==> src/rtl/muldiv_unit.sv <==
// Iterative unsigned multiply/divide unit: one result bit per clock, result
// returned through a valid/ack writeback port.
module muldiv_unit #(
  parameter int WIDTH  = 16,
  parameter int ADDR_W = 4
) (
  input  logic              CLK,
  input  logic              RESET,
  input  logic              START,
  input  logic [1:0]        OP,
  input  logic [WIDTH-1:0]  REG_A,
  input  logic [WIDTH-1:0]  REG_B,
  input  logic [ADDR_W-1:0] RD_IN,
  output logic              BUSY,
  output logic              WB_VALID,
  output logic [ADDR_W-1:0] WB_RD,
  output logic [WIDTH-1:0]  WB_DATA,
  input  logic              WB_ACK
);

  localparam int CW = $clog2(WIDTH + 1);
  localparam logic [CW-1:0] LAST = CW'(WIDTH - 1);

  typedef enum logic [1:0] {
    IDLE = 2'd0,
    CALC = 2'd1,
    DONE = 2'd2
  } state_t;

  state_t state, state_nx;

  logic [CW-1:0]     count;
  logic [1:0]        op_reg;
  logic [ADDR_W-1:0] rd_reg;
  logic [WIDTH-1:0]  opnd;
  logic [WIDTH-1:0]  acc_hi;
  logic [WIDTH-1:0]  acc_lo;

  logic [WIDTH:0]    mul_sum;
  logic [WIDTH:0]    div_shift;
  logic [WIDTH+1:0]  div_diff;
  logic [WIDTH-1:0]  hi_nx;
  logic [WIDTH-1:0]  lo_nx;
  logic [WIDTH-1:0]  result_nx;
  logic              last_iter;

  assign last_iter = (count == LAST);

  always_ff @(posedge CLK) begin
    if (RESET) state <= IDLE;
    else       state <= state_nx;
  end

  always_comb begin
    state_nx = state;
    BUSY     = (state != IDLE);
    WB_VALID = (state == DONE);
    case (state)
      IDLE:    if (START)     state_nx = CALC;
      CALC:    if (last_iter) state_nx = DONE;
      DONE:    if (WB_ACK)    state_nx = IDLE;
      default:                state_nx = IDLE;
    endcase
  end

  // acc_hi:acc_lo holds the running product (mul) or remainder:quotient (div);
  // opnd is the multiplicand for mul and the divisor for div.
  always_comb begin
    mul_sum   = {1'b0, acc_hi} + (acc_lo[0] ? {1'b0, opnd} : '0);
    div_shift = {acc_hi, acc_lo[WIDTH-1]};
    div_diff  = {1'b0, div_shift} - {2'b00, opnd};
    if (op_reg[1]) begin
      // Remainder stays below the divisor, so a non-negative difference always fits WIDTH bits.
      if (div_diff[WIDTH+1:WIDTH] == 2'b00) begin
        hi_nx = div_diff[WIDTH-1:0];
        lo_nx = {acc_lo[WIDTH-2:0], 1'b1};
      end else begin
        hi_nx = div_shift[WIDTH-1:0];
        lo_nx = {acc_lo[WIDTH-2:0], 1'b0};
      end
    end else begin
      hi_nx = mul_sum[WIDTH:1];
      lo_nx = {mul_sum[0], acc_lo[WIDTH-1:1]};
    end
    result_nx = op_reg[0] ? hi_nx : lo_nx;
  end

  always_ff @(posedge CLK) begin
    if (RESET) begin
      count   <= '0;
      op_reg  <= '0;
      rd_reg  <= '0;
      opnd    <= '0;
      acc_hi  <= '0;
      acc_lo  <= '0;
      WB_RD   <= '0;
      WB_DATA <= '0;
    end else begin
      case (state)
        IDLE: begin
          if (START) begin
            count  <= '0;
            op_reg <= OP;
            rd_reg <= RD_IN;
            opnd   <= OP[1] ? REG_B : REG_A;
            acc_hi <= '0;
            acc_lo <= OP[1] ? REG_A : REG_B;
          end
        end
        CALC: begin
          count  <= count + 1'b1;
          acc_hi <= hi_nx;
          acc_lo <= lo_nx;
          if (last_iter) begin
            WB_DATA <= result_nx;
            WB_RD   <= rd_reg;
          end
        end
        default: ;
      endcase
    end
  end

endmodule
==> config.mk <==
export PLATFORM = asap7
export DESIGN_NAME = muldiv_unit
export DESIGN_NICKNAME = d
export VERILOG_FILES = /design/src/rtl/muldiv_unit.sv
export SDC_FILE = /design/constraint.sdc
export NUM_CORES = 1
export LEC_CHECK = 0
export BUFFER_PORTS_ARGS = -buffer_cell BUFx2_ASAP7_75t_R
export CAP_MARGIN = 40
export CORE_UTILIZATION = 40
export CORNER = WC
export DETAILED_ROUTE_END_ITERATION = 7
export SKIP_CTS_REPAIR_TIMING = 1
export SYNTH_ARGS = -nofsm -noshare
export SYNTH_HDL_FRONTEND = slang
export SYNTH_SLANG_ARGS = --single-unit
==> constraint.sdc <==
# times in ps, capacitances in fF
create_clock -name CLK -period 1430 [get_ports CLK]
set_input_delay 71.5 -clock CLK [delete_from_list [all_inputs] [get_ports CLK]]
set_output_delay 71.5 -clock CLK [all_outputs]
set_load 5 [all_outputs]
==> asap7_excerpts/config.mk <==
# From asap7/config.mk (excerpt)
# The design's config.mk overrides what is set with ?=.
export DONT_USE_CELLS          = *x1p*_ASAP7* *xp*_ASAP7*
export DONT_USE_CELLS          += SDF* ICG*
export PLACE_DENSITY ?= 0.60
export MIN_ROUTING_LAYER       ?= M2
export MIN_CLK_ROUTING_LAYER   ?= M4
export MAX_ROUTING_LAYER       ?= M7
==> asap7_excerpts/tech.lef <==
# From asap7/lef/asap7_tech_1x_201209.lef (excerpt)
LAYER M1
  TYPE ROUTING ;
  DIRECTION VERTICAL ;
  PITCH 0.036 ;
  WIDTH 0.018 ;
END M1
LAYER M2
  TYPE ROUTING ;
  DIRECTION HORIZONTAL ;
  WIDTH 0.018 ;
  PITCH 0.045 0.036 ;
END M2
LAYER M3
  TYPE ROUTING ;
  DIRECTION VERTICAL ;
  PITCH 0.036 ;
  WIDTH 0.018 ;
END M3
LAYER M4
  TYPE ROUTING ;
  DIRECTION HORIZONTAL ;
  PITCH 0.048 ;
  WIDTH 0.024 ;
END M4
LAYER M5
  TYPE ROUTING ;
  DIRECTION VERTICAL ;
  PITCH 0.048 ;
  WIDTH 0.024 ;
END M5
LAYER M6
  TYPE ROUTING ;
  DIRECTION HORIZONTAL ;
  PITCH 0.064 ;
  WIDTH 0.032 ;
END M6
LAYER M7
  TYPE ROUTING ;
  DIRECTION VERTICAL ;
  PITCH 0.064 ;
  WIDTH 0.032 ;
  TYPE ROUTING ;
  DIRECTION VERTICAL ;
END M7
# From asap7/lef/asap7sc7p5t_28_R_1x_220121a.lef (excerpt)
SITE asap7sc7p5t
  CLASS CORE ;
  SIZE 0.054 BY 0.270 ;
END asap7sc7p5t
==> asap7_excerpts/setRC.tcl <==
# From asap7/setRC.tcl (excerpt)
# kohm/um and fF/um, for estimates until the routed wires are extracted.
set_layer_rc -layer M2 -resistance 4.62311E-02 -capacitance 1.84542E-01
set_layer_rc -layer M3 -resistance 3.63251E-02 -capacitance 1.53955E-01
set_layer_rc -layer M4 -resistance 2.03083E-02 -capacitance 1.89434E-01
set_layer_rc -layer M5 -resistance 1.93005E-02 -capacitance 1.71593E-01
set_layer_rc -layer M6 -resistance 1.18619E-02 -capacitance 1.76146E-01
set_layer_rc -layer M7 -resistance 1.25311E-02 -capacitance 1.47030E-01
set_wire_rc -signal -resistance 3.23151E-02 -capacitance 1.73323E-01
set_wire_rc -clock -resistance 5.13971E-02 -capacitance 1.44549E-01
==> asap7_excerpts/cells.lib <==
/* An excerpt, not the whole library; the values are those that the flow read. Cells: for some kinds
   of gate, the type with the most total area after synthesis of run 1. Some cells of the worst
   setup path after synthesis of run 1 are included. Delay tables are given for some arcs of that
   path, cut to the rows and columns near its slews and loads. Where several tables fit an arc's
   edges, the slowest sets its delay; tables that set no delay on this path are left out. The other
   tables are samples, cut to their first index points. All files have the units and conditions of
   the first. Other cells, attributes and tables are omitted. */
/* asap7/lib/NLDM/asap7sc7p5t_AO_RVT_SS_nldm_211120.lib.gz */
library (asap7sc7p5t_AO_RVT_SS_nldm_211120) {
  delay_model : table_lookup;
  capacitive_load_unit (1,ff);
  leakage_power_unit : "1pW";
  time_unit : "1ps";
  voltage_unit : "1V";
  nom_temperature : 100;
  nom_voltage : 0.63;
  operating_conditions (PVT_0P63V_100C) {
    process : 1;
    temperature : 100;
    voltage : 0.63;
  }
  power_lut_template (power_template_7x7_x1) {
    variable_1 : input_transition_time;
    variable_2 : total_output_net_capacitance;
  }
  cell (AO21x1_ASAP7_75t_R) {
    area : 0.08748;
    leakage_power () {
      value : 1595.57;
    }
    pin (Y) {
      direction : output;
      function : "(A1 * A2) + (B)";
      internal_power () {
        related_pin : "B";
        when : "(!A1 * !A2)";
        rise_power (power_template_7x7_x1) {
          index_1 ("5, 10, 20");
          index_2 ("0.72, 1.44");
          values ( \
            "0.0825674, 0.085276", \
            "0.0801757, 0.0829891", \
            "0.0757783, 0.0782676" \
          );
        }
      }
    }
    pin (A1) {
      direction : input;
      capacitance : 0.514506;
    }
    pin (A2) {
      direction : input;
      capacitance : 0.528252;
    }
    pin (B) {
      direction : input;
      capacitance : 0.529141;
    }
  }
}
/* asap7/lib/NLDM/asap7sc7p5t_INVBUF_RVT_SS_nldm_220122.lib.gz */
library (asap7sc7p5t_INVBUF_RVT_SS_nldm_211120) {
  lu_table_template (delay_template_7x7_x1) {
    variable_1 : input_net_transition;
    variable_2 : total_output_net_capacitance;
  }
  cell (BUFx2_ASAP7_75t_R) {
    area : 0.0729;
    leakage_power () {
      value : 1885.9;
    }
    pin (Y) {
      direction : output;
      function : "A";
    }
    pin (A) {
      direction : input;
      capacitance : 0.5065;
    }
  }
  cell (INVx1_ASAP7_75t_R) {
    area : 0.04374;
    pin (Y) {
      direction : output;
      function : "!A";
      timing () {
        related_pin : "A";
        timing_sense : negative_unate;
        timing_type : combinational;
        cell_fall (delay_template_7x7_x1) {
          index_1 ("40, 80");
          index_2 ("1.44, 2.88, 5.76");
          values ( \
            "23.5335, 31.9242, 45.8725", \
            "32.2549, 44.0278, 61.344" \
          );
        }
      }
    }
    pin (A) {
      direction : input;
      capacitance : 0.578766;
    }
  }
}
/* asap7/lib/NLDM/asap7sc7p5t_OA_RVT_SS_nldm_211120.lib.gz */
library (asap7sc7p5t_OA_RVT_SS_nldm_211120) {
  lu_table_template (delay_template_7x7_x1) {
    variable_1 : input_net_transition;
    variable_2 : total_output_net_capacitance;
  }
  cell (OA211x2_ASAP7_75t_R) {
    area : 0.11664;
    leakage_power () {
      value : 2244.72;
    }
    pin (Y) {
      direction : output;
      function : "(A1 * B * C) + (A2 * B * C)";
    }
    pin (A1) {
      direction : input;
      capacitance : 0.452518;
    }
    pin (A2) {
      direction : input;
      capacitance : 0.481403;
    }
    pin (B) {
      direction : input;
      capacitance : 0.364942;
    }
    pin (C) {
      direction : input;
      capacitance : 0.375156;
    }
  }
  cell (OA31x2_ASAP7_75t_R) {
    area : 0.2187;
    pin (Y) {
      direction : output;
      function : "(A1 * B1) + (A2 * B1) + (A3 * B1)";
      timing () {
        related_pin : "A1";
        timing_sense : positive_unate;
        timing_type : combinational;
        cell_rise (delay_template_7x7_x1) {
          index_1 ("20, 40");
          index_2 ("1.44, 2.88");
          values ( \
            "44.0823, 50.4466", \
            "51.0581, 57.365" \
          );
        }
      }
    }
    pin (A1) {
      direction : input;
      capacitance : 0.82115;
    }
    pin (A2) {
      direction : input;
      capacitance : 0.825409;
    }
    pin (A3) {
      direction : input;
      capacitance : 1.00409;
    }
    pin (B1) {
      direction : input;
      capacitance : 0.466158;
    }
  }
}
/* asap7/lib/NLDM/asap7sc7p5t_SEQ_RVT_SS_nldm_220123.lib */
library (asap7sc7p5t_SEQ_RVT_SS_nldm_220123) {
  lu_table_template (delay_template_7x7) {
    variable_1 : input_net_transition;
    variable_2 : total_output_net_capacitance;
  }
  power_lut_template (passive_power_template_7x1) {
    variable_1 : input_transition_time;
  }
  cell (DFFHQNx1_ASAP7_75t_R) {
    area : 0.2916;
    leakage_power () {
      value : 3148.24;
    }
    pin (QN) {
      direction : output;
      function : "IQN";
      timing () {
        related_pin : "CLK";
        timing_sense : non_unate;
        timing_type : rising_edge;
        cell_fall (delay_template_7x7) {
          index_1 ("5, 10");
          index_2 ("0.72, 1.44");
          values ( \
            "68.9433, 77.2515", \
            "70.7562, 79.0601" \
          );
        }
      }
    }
    pin (CLK) {
      direction : input;
      capacitance : 0.446638;
      internal_power () {
        when : "(!D * !QN)";
        fall_power (passive_power_template_7x1) {
          index_1 ("5, 10, 20");
          values ( \
            "0.451302, 0.449199, 0.445102" \
          );
        }
      }
    }
    pin (D) {
      direction : input;
      capacitance : 0.524726;
    }
    ff (IQN,IQNN) {
      clocked_on : "CLK";
      next_state : "!D";
    }
  }
}
/* asap7/lib/NLDM/asap7sc7p5t_SIMPLE_RVT_SS_nldm_211120.lib.gz */
library (asap7sc7p5t_SIMPLE_RVT_SS_nldm_211120) {
  lu_table_template (delay_template_7x7_x1) {
    variable_1 : input_net_transition;
    variable_2 : total_output_net_capacitance;
  }
  cell (FAx1_ASAP7_75t_R) {
    area : 0.20412;
    pin (CON) {
      direction : output;
      function : "(!A * !B) + (!A * !CI) + (!B * !CI)";
      timing () {
        related_pin : "B";
        timing_sense : negative_unate;
        timing_type : combinational;
        when : "(!A * CI)";
        cell_rise (delay_template_7x7_x1) {
          index_1 ("20, 40, 80");
          index_2 ("0.72, 1.44, 2.88");
          values ( \
            "35.271, 44.8425, 63.7825", \
            "41.2688, 50.8346, 69.5097", \
            "52.4796, 63.4268, 82.0602" \
          );
        }
      }
    }
    pin (SN) {
      direction : output;
      function : "(A * B * !CI) + (A * !B * CI) + (!A * B * CI) + (!A * !B * !CI)";
    }
    pin (A) {
      direction : input;
      capacitance : 1.68142;
    }
    pin (B) {
      direction : input;
      capacitance : 1.83977;
    }
    pin (CI) {
      direction : input;
      capacitance : 1.3961;
    }
  }
  cell (OR3x1_ASAP7_75t_R) {
    area : 0.08748;
    pin (Y) {
      direction : output;
      function : "(A) + (B) + (C)";
      timing () {
        related_pin : "C";
        timing_sense : positive_unate;
        timing_type : combinational;
        cell_fall (delay_template_7x7_x1) {
          index_1 ("40, 80, 160");
          index_2 ("0.72, 1.44, 2.88");
          values ( \
            "49.9615, 55.4759, 64.4735", \
            "55.8616, 61.5917, 70.8082", \
            "63.9555, 70.0792, 79.7669" \
          );
        }
      }
    }
    pin (A) {
      direction : input;
      capacitance : 0.549179;
    }
    pin (B) {
      direction : input;
      capacitance : 0.510903;
    }
    pin (C) {
      direction : input;
      capacitance : 0.511424;
    }
  }
  cell (XNOR2x2_ASAP7_75t_R) {
    area : 0.16038;
    leakage_power () {
      value : 3279.96;
    }
    pin (Y) {
      direction : output;
      function : "(A * B) + (!A * !B)";
      timing () {
        related_pin : "B";
        timing_sense : negative_unate;
        timing_type : combinational;
        when : "!A";
        cell_rise (delay_template_7x7_x1) {
          index_1 ("10, 20");
          index_2 ("1.44, 2.88, 5.76");
          values ( \
            "43.8185, 49.056, 58.6787", \
            "46.7809, 52.0103, 61.6559" \
          );
        }
      }
    }
    pin (A) {
      direction : input;
      capacitance : 0.902191;
    }
    pin (B) {
      direction : input;
      capacitance : 0.858791;
    }
  }
}
**Cells and area after synthesis of run 1, for the excerpt's cell types**

Cells by type:

| cell | count | area of all instances (sq um) |
|---|---|---|
| DFFHQNx1 | 81 | 23.620 |
| AO21x1 | 80 | 6.998 |
| XNOR2x2 | 39 | 6.255 |
| BUFx2 | 80 | 5.832 |
| OA211x2 | 49 | 5.715 |
| INVx1 | 89 | 3.893 |
| OA31x2 | 13 | 2.843 |
| OR3x1 | 29 | 2.537 |
| FAx1 | 2 | 0.408 |
| other types (45) | 489 | 55.142 |
| all cells | 951 | 113.243 |

**Slew, load and delay along the worst setup path after synthesis of run 1**

No wires, ideal clock.

- Path type: flip-flop to flip-flop
- Clock arrival at the launching flip-flop: 0.0 ps

Arcs:

| cell | pins | edges | input transition (ps) | load (fF) | cell delay (ps) |
|---|---|---|---|---|---|
| DFFHQNx1 | CLK->QN | rise->fall | 0.0 | 0.59 | 65.6 |
| BUFx3 | A->Y | fall->fall | 28.9 | 4.48 | 39.7 |
| BUFx2 | A->Y | fall->fall | 22.6 | 7.37 | 50.5 |
| BUFx2 | A->Y | fall->fall | 43.2 | 7.33 | 57.4 |
| OR3x1 | B->Y | fall->fall | 43.4 | 2.34 | 61.8 |
| FAx1 | B->CON | fall->rise | 35.8 | 1.44 | 49.6 |
| INVx1 | A->Y | rise->fall | 76.3 | 4.13 | 50.3 |
| OR3x1 | C->Y | fall->fall | 56.5 | 1.45 | 58.1 |
| AO31x2 | A2->Y | fall->fall | 26.8 | 0.37 | 30.4 |
| OA211x2 | C->Y | fall->fall | 9.3 | 3.26 | 64.3 |
| OA211x2 | A1->Y | fall->fall | 33.7 | 1.44 | 55.4 |
| OA21x2 | A2->Y | fall->fall | 24.5 | 0.77 | 39.2 |
| XNOR2x2 | B->Y | fall->rise | 14.6 | 1.00 | 43.6 |
| AND3x1 | C->Y | rise->rise | 16.8 | 0.81 | 37.5 |
| OA31x2 | A1->Y | rise->rise | 22.9 | 0.52 | 41.0 |

- Arrival: 744.3 ps
- Required time: 1,401.2 ps
- Setup slack: 656.9 ps

==> results.json, run 1 <==
{
  "slew_headroom_pct": 17.0,
  "crit_path_max_incr_delay_ps": 142,
  "power_density_nw_per_um2": 1430,
  "ys_seq_area_share_pct": 20.9,
  "worst_pin_slew_ps": 265,
  "clock_path_buffers": 2,
  "crit_fanout": 19,
  "dieWidth_um": 18.8,
  "path_cells": "BUFx2 -> INVx1 -> OA21x2 -> OR2x2 -> AO21x1 -> OA211x2 -> OR3x1 -> AND3x1 -> OR3x1 -> OA211x2",
  "m4_length_um": 215,
  "routedWlPerCell_um": 2.63,
  "status": "finished, final reports clean",
  "antenna_left": 0,
  "cts.sinks": 81,
  "sw_frac_of_total_pct": 35.0,
  "hold_viol_final": 0,
  "grt_pass1_vias": 7327,
  "required_ps": 1523,
  "synth_cell_type_count": 54,
  "start_util_pct": 40.3,
  "drive_gt1_share_pct": 39.9,
  "avgViaCountPerCell": 8.00,
  "hp-class": "in -> reg",
  "insertion_delay_ps": 99,
  "final_common_cell": "INVx1",
  "vdd_ir_drop_max_mv": 0.634,
  "htreeDepth": 3,
  "port_buffers": 63,
  "drt-pass1-iter-count": 4,
  "cts_tree": "done",
  "power.total_uw": 165,
  "seq_power_share_pct": 38.3,
  "ioPinCount": 64,
  "period_share_pct": 53.4,
  "hpwl_mm": 2.09,
  "clk_pin_slew_worst_paths_ps": 43,
  "instances_no_fill": 1060,
  "ys_ff_latch": 81,
  "yosys_warnings": 1,
  "worst_clock_skew_ps": 8.11,
  "worstSetupPathType": "reg -> reg",
  "routed_wl_mm": 2.79,
  "critPathLaunchType": "flop",
  "avgSynthCellArea_um2": 0.119,
  "setup_violations": 0,
  "cts_root_buf": "BUFx4",
  "rsz0062_at_grt": "false",
  "design.die.area_um2": 354,
  "final_nets": 975,
  "syn-num-nets": 995,
  "drc": 0,
  "syn_area_um2": 113,
  "cp.arrival_ps": 857,
  "worstSetupEndpointType": "flop",
  "core_um2": 281,
  "cpMaxStageDelayCell": "DFFHQNx2",
  "vias": 8480,
  "layout_common_cells": "INVx1, DFFHQNx1, AO21x1",
  "internal_power_uw": 106,
  "n_antenna_cell": 0,
  "place_congestion": 0.626,
  "grt_max_degree": 44,
  "fmax_mhz": 1310,
  "syn2layout_area_growth_pct": 1.70,
  "setup_slack_ps": 666,
  "combPwrFrac_pct": 37.2,
  "p_leak_nw": 1400,
  "grtUsageTotal_pct": 9.29,
  "post-place-ws_ps": 687,
  "fin_util_pct": 41.0,
  "die_h_um": 18.8,
  "placedCellCount": 1044,
  "rows": 62,
  "power_frac_clock_pct": 24.5,
  "wl_m2_mm": 1.19,
  "dr.first_iter.drc_count": 196,
  "overflow": 0,
  "synth_cells": 951,
  "switching_power_uw": 57.7,
  "drv_cap": 0,
  "dr_wl_m3_mm": 1.35,
  "cts_buffers": 9,
  "period_needed_ps": 764,
  "grt_pass1_wl_mm": 4.16,
  "setup_tns_ps": 0,
  "slew_viol_final": 0
}
==> cell type report <==
class / count / area (um^2)
clock buffer: 12 / 1.76
inverter: 92 / 4.10
timing repair buffer: 74 / 5.39
multi-input combinational: 673 / 76.3
tap: 124 / 3.62
sequential: 81 / 23.7
clock inverter: 4 / 0.350
fill: 1429 / 166
==> cell families (layout without fill, tap and decap cells) <==
group                    Yosys count  count (layout)  synth area share, %
AO/OA/AOI/OAI                    308             308                 33.2
XOR/XNOR                          55              55                 7.85
adder cells (fa/ha/maj)           16              16                 1.98
flip-flops                        81              81                 20.9
buffers and inverters            197             182                 11.8
AND/OR/NAND/NOR                  294             294                 24.3
==> power by group through the flow <==
stage	Clock, mW	Sequential [mW]	Combinational (mW)
2_1_floorplan	0	0.0606	0.0602
3_3_place_gp	0	0.0652	0.0608
3_5_place_dp	0	0.0652	0.0609
4_1_cts	0.0407	0.0630	0.0610
5_1_grt	0.0420	0.0634	0.0638
6_report	0.0405	0.0631	0.0613
==> synthesized netlist by cell type, drive strengths merged <==
master,number,area (um^2)
AO32,14,1.65
AOI221,4,0.816
AND5,4,0.467
NAND2,55,4.81
BUF,105,9.29
FA,2,0.408
XOR2,11,1.76
OA21,48,4.90
AOI211,16,2.80
OR4,10,1.05
AO211,1,0.233
AOI22,3,0.437
OA31,13,2.84
OA33,1,0.146
NOR3,7,1.12
AND2,62,5.63
OAI21,17,1.98
OR3,29,2.54
DFFHQN,81,23.6
OA22,1,0.146
OA211,49,5.72
MAJ,14,1.84
AO31,8,1.87
OR2,21,1.87
NAND3,6,0.962
AO221,22,3.21
NOR2,58,5.13
INV,92,4.07
AO33,1,0.146
AO21,80,7.00
AO22,10,1.31
XNOR2,44,7.13
AND3,27,2.36
OR5,2,0.233
OAI22,1,0.146
AND4,13,1.34
AO222,1,0.175
AOI21,18,2.10
==> per-layer routing <==
layer | up-vias | share of wire (%) | global-route usage [%]
M7 | - | 0 | 0
M6 | 0 | 0 | 0
M5 | 2 | 1.3 | 1.25
M4 | 49 | 7.7 | 2.24
M3 | 462 | 48 | 18.6
M2 | 4713 | 43 | 22.8
M1 | 3254 | - | -
==> stage by stage <==
stage	area, um^2	hold slack (ps)
4_1_cts	115	5.01
6_report	115	6.38
5_1_grt	115	1.68
3_3_place_gp	113	96.4
3_5_place_dp	113	98.0
2_1_floorplan	113	86.1
==> worst paths after layout <==
kind / startpoint / endpoint / slack (ps) / depth (start not counted)
worst max-delay path: acc_lo[0] / acc_hi[10] / 666 / 10
worst min register to register: WB_DATA[0] / WB_DATA[0] / 96 / 1
worst min-delay path: WB_ACK / state[1] / 6 / 3
worst max register to register: acc_lo[0] / acc_hi[10] / 666 / 10
==> worst max-delay path, delay by kind of cell, from the launching register on <==
kind	cells	cell delay (ps)
flip-flops	1	142
AO/OA/AOI/OAI	4	211
buffers and inverters	2	225
AND/OR/NAND/NOR	4	172
(Power assumes the default switching activity.)
==> inputs of run 2 (changes only) <==
==> constraint.sdc (replaced) <==
# times in ps, capacitances in fF
create_clock -name CLK -period 630 [get_ports CLK]
set_input_delay 31.5 -clock CLK [delete_from_list [all_inputs] [get_ports CLK]]
set_output_delay 31.5 -clock CLK [all_outputs]
set_load 5 [all_outputs]
==> run 2 against run 1 <==
  * Sequential power rose by 110%
  * Global-route usage grew 0.47 points
  * Critical path type unchanged
  * The run now ends with setup timing unresolved
  * Clock skew up 0.21 ps
  * Flip-flop and latch count unchanged
  * Via count rose by 3.9%
  * Clock power grew 99%
  * Non-clock buffer count rose by 94
  * Sequential share of layout area down 1.3 points
==> results.json, run 2 (synthesis results as in run 1) <==
{
  "drc": 0,
  "holdPathEnd": "opnd[6]",
  "r2r-end": "WB_DATA[13]",
  "setup_violations": 8,
  "crit_fanout": 5,
  "drive_gt1_share_pct": 45.6,
  "worstSetupEndpointType": "flop",
  "clk_pin_slew_worst_paths_ps": 40,
  "hpwl_mm": 2.22,
  "r2r_start": "acc_lo[0]",
  "hp-start": "REG_A[6]",
  "power_density_nw_per_um2": 3080,
  "htreeDepth": 3,
  "clock_path_buffers": 2,
  "grt_pass1_vias": 7795,
  "n_antenna_cell": 0,
  "vdd_ir_drop_max_mv": 1.20,
  "cts_root_buf": "BUFx4",
  "required_ps": 707,
  "crit_path_max_incr_delay_ps": 105,
  "overflow": 0,
  "multi_input_comb_area_um2": 76.6,
  "cts_tree": "done",
  "routedWlPerCell_um": 2.52,
  "period_share_pct": 103,
  "dr_wl_m3_mm": 1.43,
  "start_util_pct": 40.3,
  "rsz0062_at_grt": "true",
  "path_delay_family": "compound AO/OA/AOI/OAI gates",
  "antenna_left": 0,
  "status": "finished with violations",
  "ioPinCount": 64,
  "reg2reg_depth": 11,
  "cts_buffers": 9,
  "hold_depth": 4,
  "p_leak_nw": 1540,
  "period_needed_ps": 650,
  "cpMaxStageDelayCell": "DFFHQNx2",
  "power.total_uw": 379,
  "port_buffers": 63,
  "syn2layout_area_growth_pct": 8.38,
  "cts.sinks": 81,
  "grt_max_degree": 60,
  "path_buf_inv": 1,
  "grtUsageTotal_pct": 9.76,
  "design.die.area_um2": 354,
  "worst_pin_slew_ps": 254,
  "slew_viol_final": 0,
  "final_common_cell": "BUFx2",
  "setup_slack_ps": -19.7,
  "m4_length_um": 215,
  "layout_common_cells": "BUFx2, INVx1, DFFHQNx1, AO21x1, NOR2x1",
  "core_um2": 281,
  "fmax_mhz": 1540,
  "worstSetupPathType": "reg -> reg",
  "grt_pass1_wl_mm": 4.36,
  "drv_cap": 0,
  "dieWidth_um": 18.8,
  "cp.arrival_ps": 726,
  "slew_headroom_pct": 20.7,
  "reg2reg_slack_ps": -20,
  "vias": 8809,
  "critPathLaunchType": "flop",
  "n_fill_cell": 1464,
  "die_h_um": 18.8,
  "routed_wl_mm": 2.91,
  "wl_m2_mm": 1.23,
  "dr.first_iter.drc_count": 171,
  "failed_checks": "setup timing",
  "drt-pass1-iter-count": 4,
  "insertion_delay_ps": 98,
  "whs_ps": 3.61,
  "hp-class": "in -> reg",
  "final_nets": 1069,
  "hold_viol_final": 0,
  "regArea_um2": 23.7,
  "worst_clock_skew_ps": 8.32,
  "place_congestion": 0.603,
  "path_cells": "OR3x1 -> FAx1 -> INVx2 -> OR3x1 -> AO31x2 -> OA211x2 -> OA211x2 -> OA21x2 -> XNOR2x2 -> AND3x1 -> OA31x2",
  "fin_util_pct": 43.7,
  "avgViaCountPerCell": 7.63,
  "rows": 62
}
-- run 2: area by class of cell --
| cell class | instances | share of cell area (%) |
|---|---|---|
| clock buffers | 15 | 1.35 |
| clock inverters | 1 | 0.0832 |
| multi-input cells | 673 | 62.4 |
| inverters | 92 | 3.36 |
| repair buffers | 168 | 10.5 |
| flip-flops and latches | 81 | 19.3 |
| well taps | 124 | 2.95 |
-- run 2: report_power, final --
part | leakage (nW) | total (mW) | internal, mW | switching, mW
Sequential | 219 | 0.135 | 0.128 | 0.00726
Combinational | 1290 | 0.163 | 0.0794 | 0.0821
Clock | 29.8 | 0.0804 | 0.0371 | 0.0433
-- run 2: worst max path at each step --
stage | startpoint | end | slack, ps | cells past startpoint
6_report | acc_lo[0] | WB_DATA[13] | -20 | 11
5_1_grt | acc_lo[0] | WB_DATA[13] | -41 | 11
4_1_cts | acc_lo[0] | WB_DATA[13] | -31 | 11
3_5_place_dp | acc_lo[0] | WB_DATA[13] | -24 | 11
3_3_place_gp | acc_lo[0] | WB_DATA[13] | -21 | 11
2_1_floorplan | acc_lo[0] | WB_DATA[13] | -85 | 14
-- run 2: metrics by stage --
step,cells,setup slack (ps),setup TNS (ps),area [um^2]
floorplan,951,-85.3,-470,114
global placement,1116,-21.5,-67.5,119
detailed placement,1116,-24.0,-88.5,119
CTS,1132,-30.6,-138,121
global route,1154,-41.1,-315,123
finish,1154,-19.7,-85.4,123
-- run 2: tightest hold or removal path, stage by stage --
cell and delay, ps:
BUFx2 23, INVx1 12, OA211x2 42, AOI211x1 17
-- run 2: per-layer routing --
layer	GRT usage [%]	share of wire (%)	up-vias
M1	-	-	3442
M2	23.9	42	4909
M3	19.8	49	422
M4	2.16	7.4	36
M5	1.31	1.3	0
M6	0	0	0
M7	0	0	-
==> inputs of run 3 (changes only) <==
--- a/config.mk
+++ b/config.mk
@@ -5,11 +5,11 @@
 export SDC_FILE = /design/constraint.sdc
 export NUM_CORES = 1
 export LEC_CHECK = 0
-export BUFFER_PORTS_ARGS = -buffer_cell BUFx2_ASAP7_75t_R
 export CAP_MARGIN = 40
 export CORE_UTILIZATION = 40
 export CORNER = WC
 export DETAILED_ROUTE_END_ITERATION = 7
+export DONT_BUFFER_PORTS = 1
 export SKIP_CTS_REPAIR_TIMING = 1
 export SYNTH_ARGS = -nofsm -noshare
 export SYNTH_HDL_FRONTEND = slang
==> constraint.sdc (replaced) <==
# times in ps, capacitances in fF
create_clock -name CLK -period 782 [get_ports CLK]
set_input_delay 39.1 -clock CLK [delete_from_list [all_inputs] [get_ports CLK]]
set_output_delay 39.1 -clock CLK [all_outputs]
set_load 5 [all_outputs]
==> run 3 against run 2 <==
  * The flow now finishes without violations
  * Via count shrank 1.6%
  * Maximum frequency shrank 9.2%
  * Register-to-register slack better by 86 ps
  * Clock power fell by 12%
  * Total power decreased by 21%
  * Setup slack improved by 86 ps
  * Critical path depth unchanged
  * Combinational power down 28%
  * Sequential power down 17%
  * Cell count fell by 7.3%
  * Core utilization decreased by 2.3 points
  * Global-route usage shrank 0.39 points
  * Largest power group unchanged
==> results.json, run 3 (synthesis results as in run 1) <==
{
  "status": "finished, final reports clean",
  "grt_pass1_vias": 7194,
  "placedCellCount": 996,
  "cts_tree": "done",
  "slew_headroom_pct": 18.5,
  "overflow": 0,
  "power_density_nw_per_um2": 2580,
  "port_buffers": 0,
  "hp-class": "in -> reg",
  "setup_tns_ps": 0,
  "crit_path_max_incr_delay_ps": 112,
  "fmax_mhz": 1400,
  "period_share_pct": 91.5,
  "grtUsageTotal_pct": 9.36,
  "sw_frac_of_total_pct": 35.9,
  "required_ps": 853,
  "critPathLaunchType": "flop",
  "drv_cap": 0,
  "internal_power_uw": 191,
  "drive_gt1_share_pct": 40.5,
  "worst_clock_skew_ps": 9.81,
  "core_um2": 281,
  "avgViaCountPerCell": 8.10,
  "cp.arrival_ps": 787,
  "crit_fanout": 16,
  "period_needed_ps": 716,
  "instances_no_fill": 1070,
  "final_common_cell": "INVx1",
  "routed_wl_mm": 2.90,
  "grt_pass1_wl_mm": 4.14,
  "start_util_pct": 40.3,
  "hpwl_mm": 2.14,
  "cpMaxStageDelayCell": "DFFHQNx1",
  "drt-pass1-iter-count": 4,
  "htreeDepth": 3,
  "rsz0062_at_grt": "false",
  "setup_violations": 0,
  "n_fill_cell": 1394,
  "drc": 0,
  "dr_wl_m3_mm": 1.43,
  "antenna_left": 0,
  "switching_power_uw": 108,
  "clk_pin_slew_worst_paths_ps": 44,
  "design.die.area_um2": 354,
  "dr.first_iter.drc_count": 225,
  "layout_common_cells": "INVx1, DFFHQNx1, AO21x1, BUFx2, AND2x2",
  "routedWlPerCell_um": 2.71,
  "combPwrFrac_pct": 39.1,
  "syn2layout_area_growth_pct": 2.60,
  "path_delay_family": "compound AO/OA/AOI/OAI gates",
  "whs_ps": 0.392,
  "slew_viol_final": 0,
  "multi_input_comb_area_um2": 76.3,
  "final_nets": 985,
  "die_h_um": 18.8,
  "regArea_um2": 23.7,
  "cts_root_buf": "BUFx4",
  "dieWidth_um": 18.8,
  "cts_buffers": 9,
  "power_frac_clock_pct": 23.6,
  "p_leak_nw": 1410,
  "worstSetupEndpointType": "flop",
  "place_congestion": 0.606,
  "vias": 8667,
  "rows": 62,
  "path_buf_inv": 1,
  "clock_path_buffers": 2,
  "grt_max_degree": 60,
  "hold_viol_final": 0,
  "worst_pin_slew_ps": 261,
  "vdd_ir_drop_max_mv": 1.29,
  "seq_power_share_pct": 37.3,
  "ioPinCount": 64,
  "wl_m2_mm": 1.21,
  "n_antenna_cell": 0,
  "cts.sinks": 81,
  "path_cells": "INVx1 -> AND2x2 -> FAx1 -> MAJx2 -> OA211x2 -> NOR2x2 -> OA21x2 -> XNOR2x1 -> OR4x1 -> AO221x1 -> AOI221x1",
  "m4_length_um": 225,
  "worstSetupPathType": "reg -> reg",
  "insertion_delay_ps": 100
}
[run 3: cell types whose count changed in the layout (fill, tap and decap cells not counted), sizes merged]
cell	delta
INV	+2
BUF	-87
CKINVDC	+1
[run 3: layout make-up]
| class | count | area share (%) |
|---|---|---|
| multi-input combinational | 673 | 65.7 |
| clock buffer | 12 | 1.37 |
| inverter | 92 | 3.53 |
| sequential | 81 | 20.4 |
| tap | 124 | 3.11 |
| clock inverter | 4 | 0.489 |
| timing repair buffer | 84 | 5.48 |
[run 3: worst paths after layout]
path,slack (ps),from,cells after the start,to
worst max-delay path,66,opnd[0],11,WB_DATA[14]
worst min-delay path,0.4,OP[1],4,acc_lo[5]
worst max register to register,66,opnd[0],11,WB_DATA[14]
worst min register to register,97,WB_DATA[0],1,WB_DATA[0]
[run 3: per-stage QoR]
| stage | worst slack [ps] | instance area [um^2] | total power [mW] | utilization (%) |
|---|---|---|---|---|
| floorplan | 8.92 | 113 | 0.220 | - |
| global placement | 97.6 | 110 | 0.225 | 39.0 |
| detailed placement | 88.3 | 110 | 0.225 | 39.0 |
| CTS | 79.3 | 112 | 0.293 | 39.8 |
| global route | 47.4 | 116 | 0.308 | 41.3 |
| finish | 66.4 | 116 | 0.300 | 41.3 |
[run 3: worst min-delay path: stages]
cell and delay [ps]:
AO21x1 24, AO21x1 25, AO221x1 25, INVx1 11
[run 3: power groups by stage]
stage	clock [mW]	combinational (mW)	sequential, mW
after floorplan	0	0.109	0.111
after global placement	0	0.109	0.116
after detailed placement	0	0.110	0.116
after CTS	0.0714	0.110	0.112
after global routing	0.0740	0.121	0.112
final	0.0708	0.117	0.112
[run 3: routing by layer]
| layer | up-vias | GRT usage [%] | part of all wire (%) |
|---|---|---|---|
| M6 | 0 | 0 | 0 |
| M7 | - | 0 | 0 |
| M3 | 474 | 19.1 | 49 |
| M5 | 0 | 1.48 | 1.7 |
| M2 | 4869 | 22.1 | 41 |
| M4 | 51 | 2.66 | 7.7 |
| M1 | 3273 | - | - |
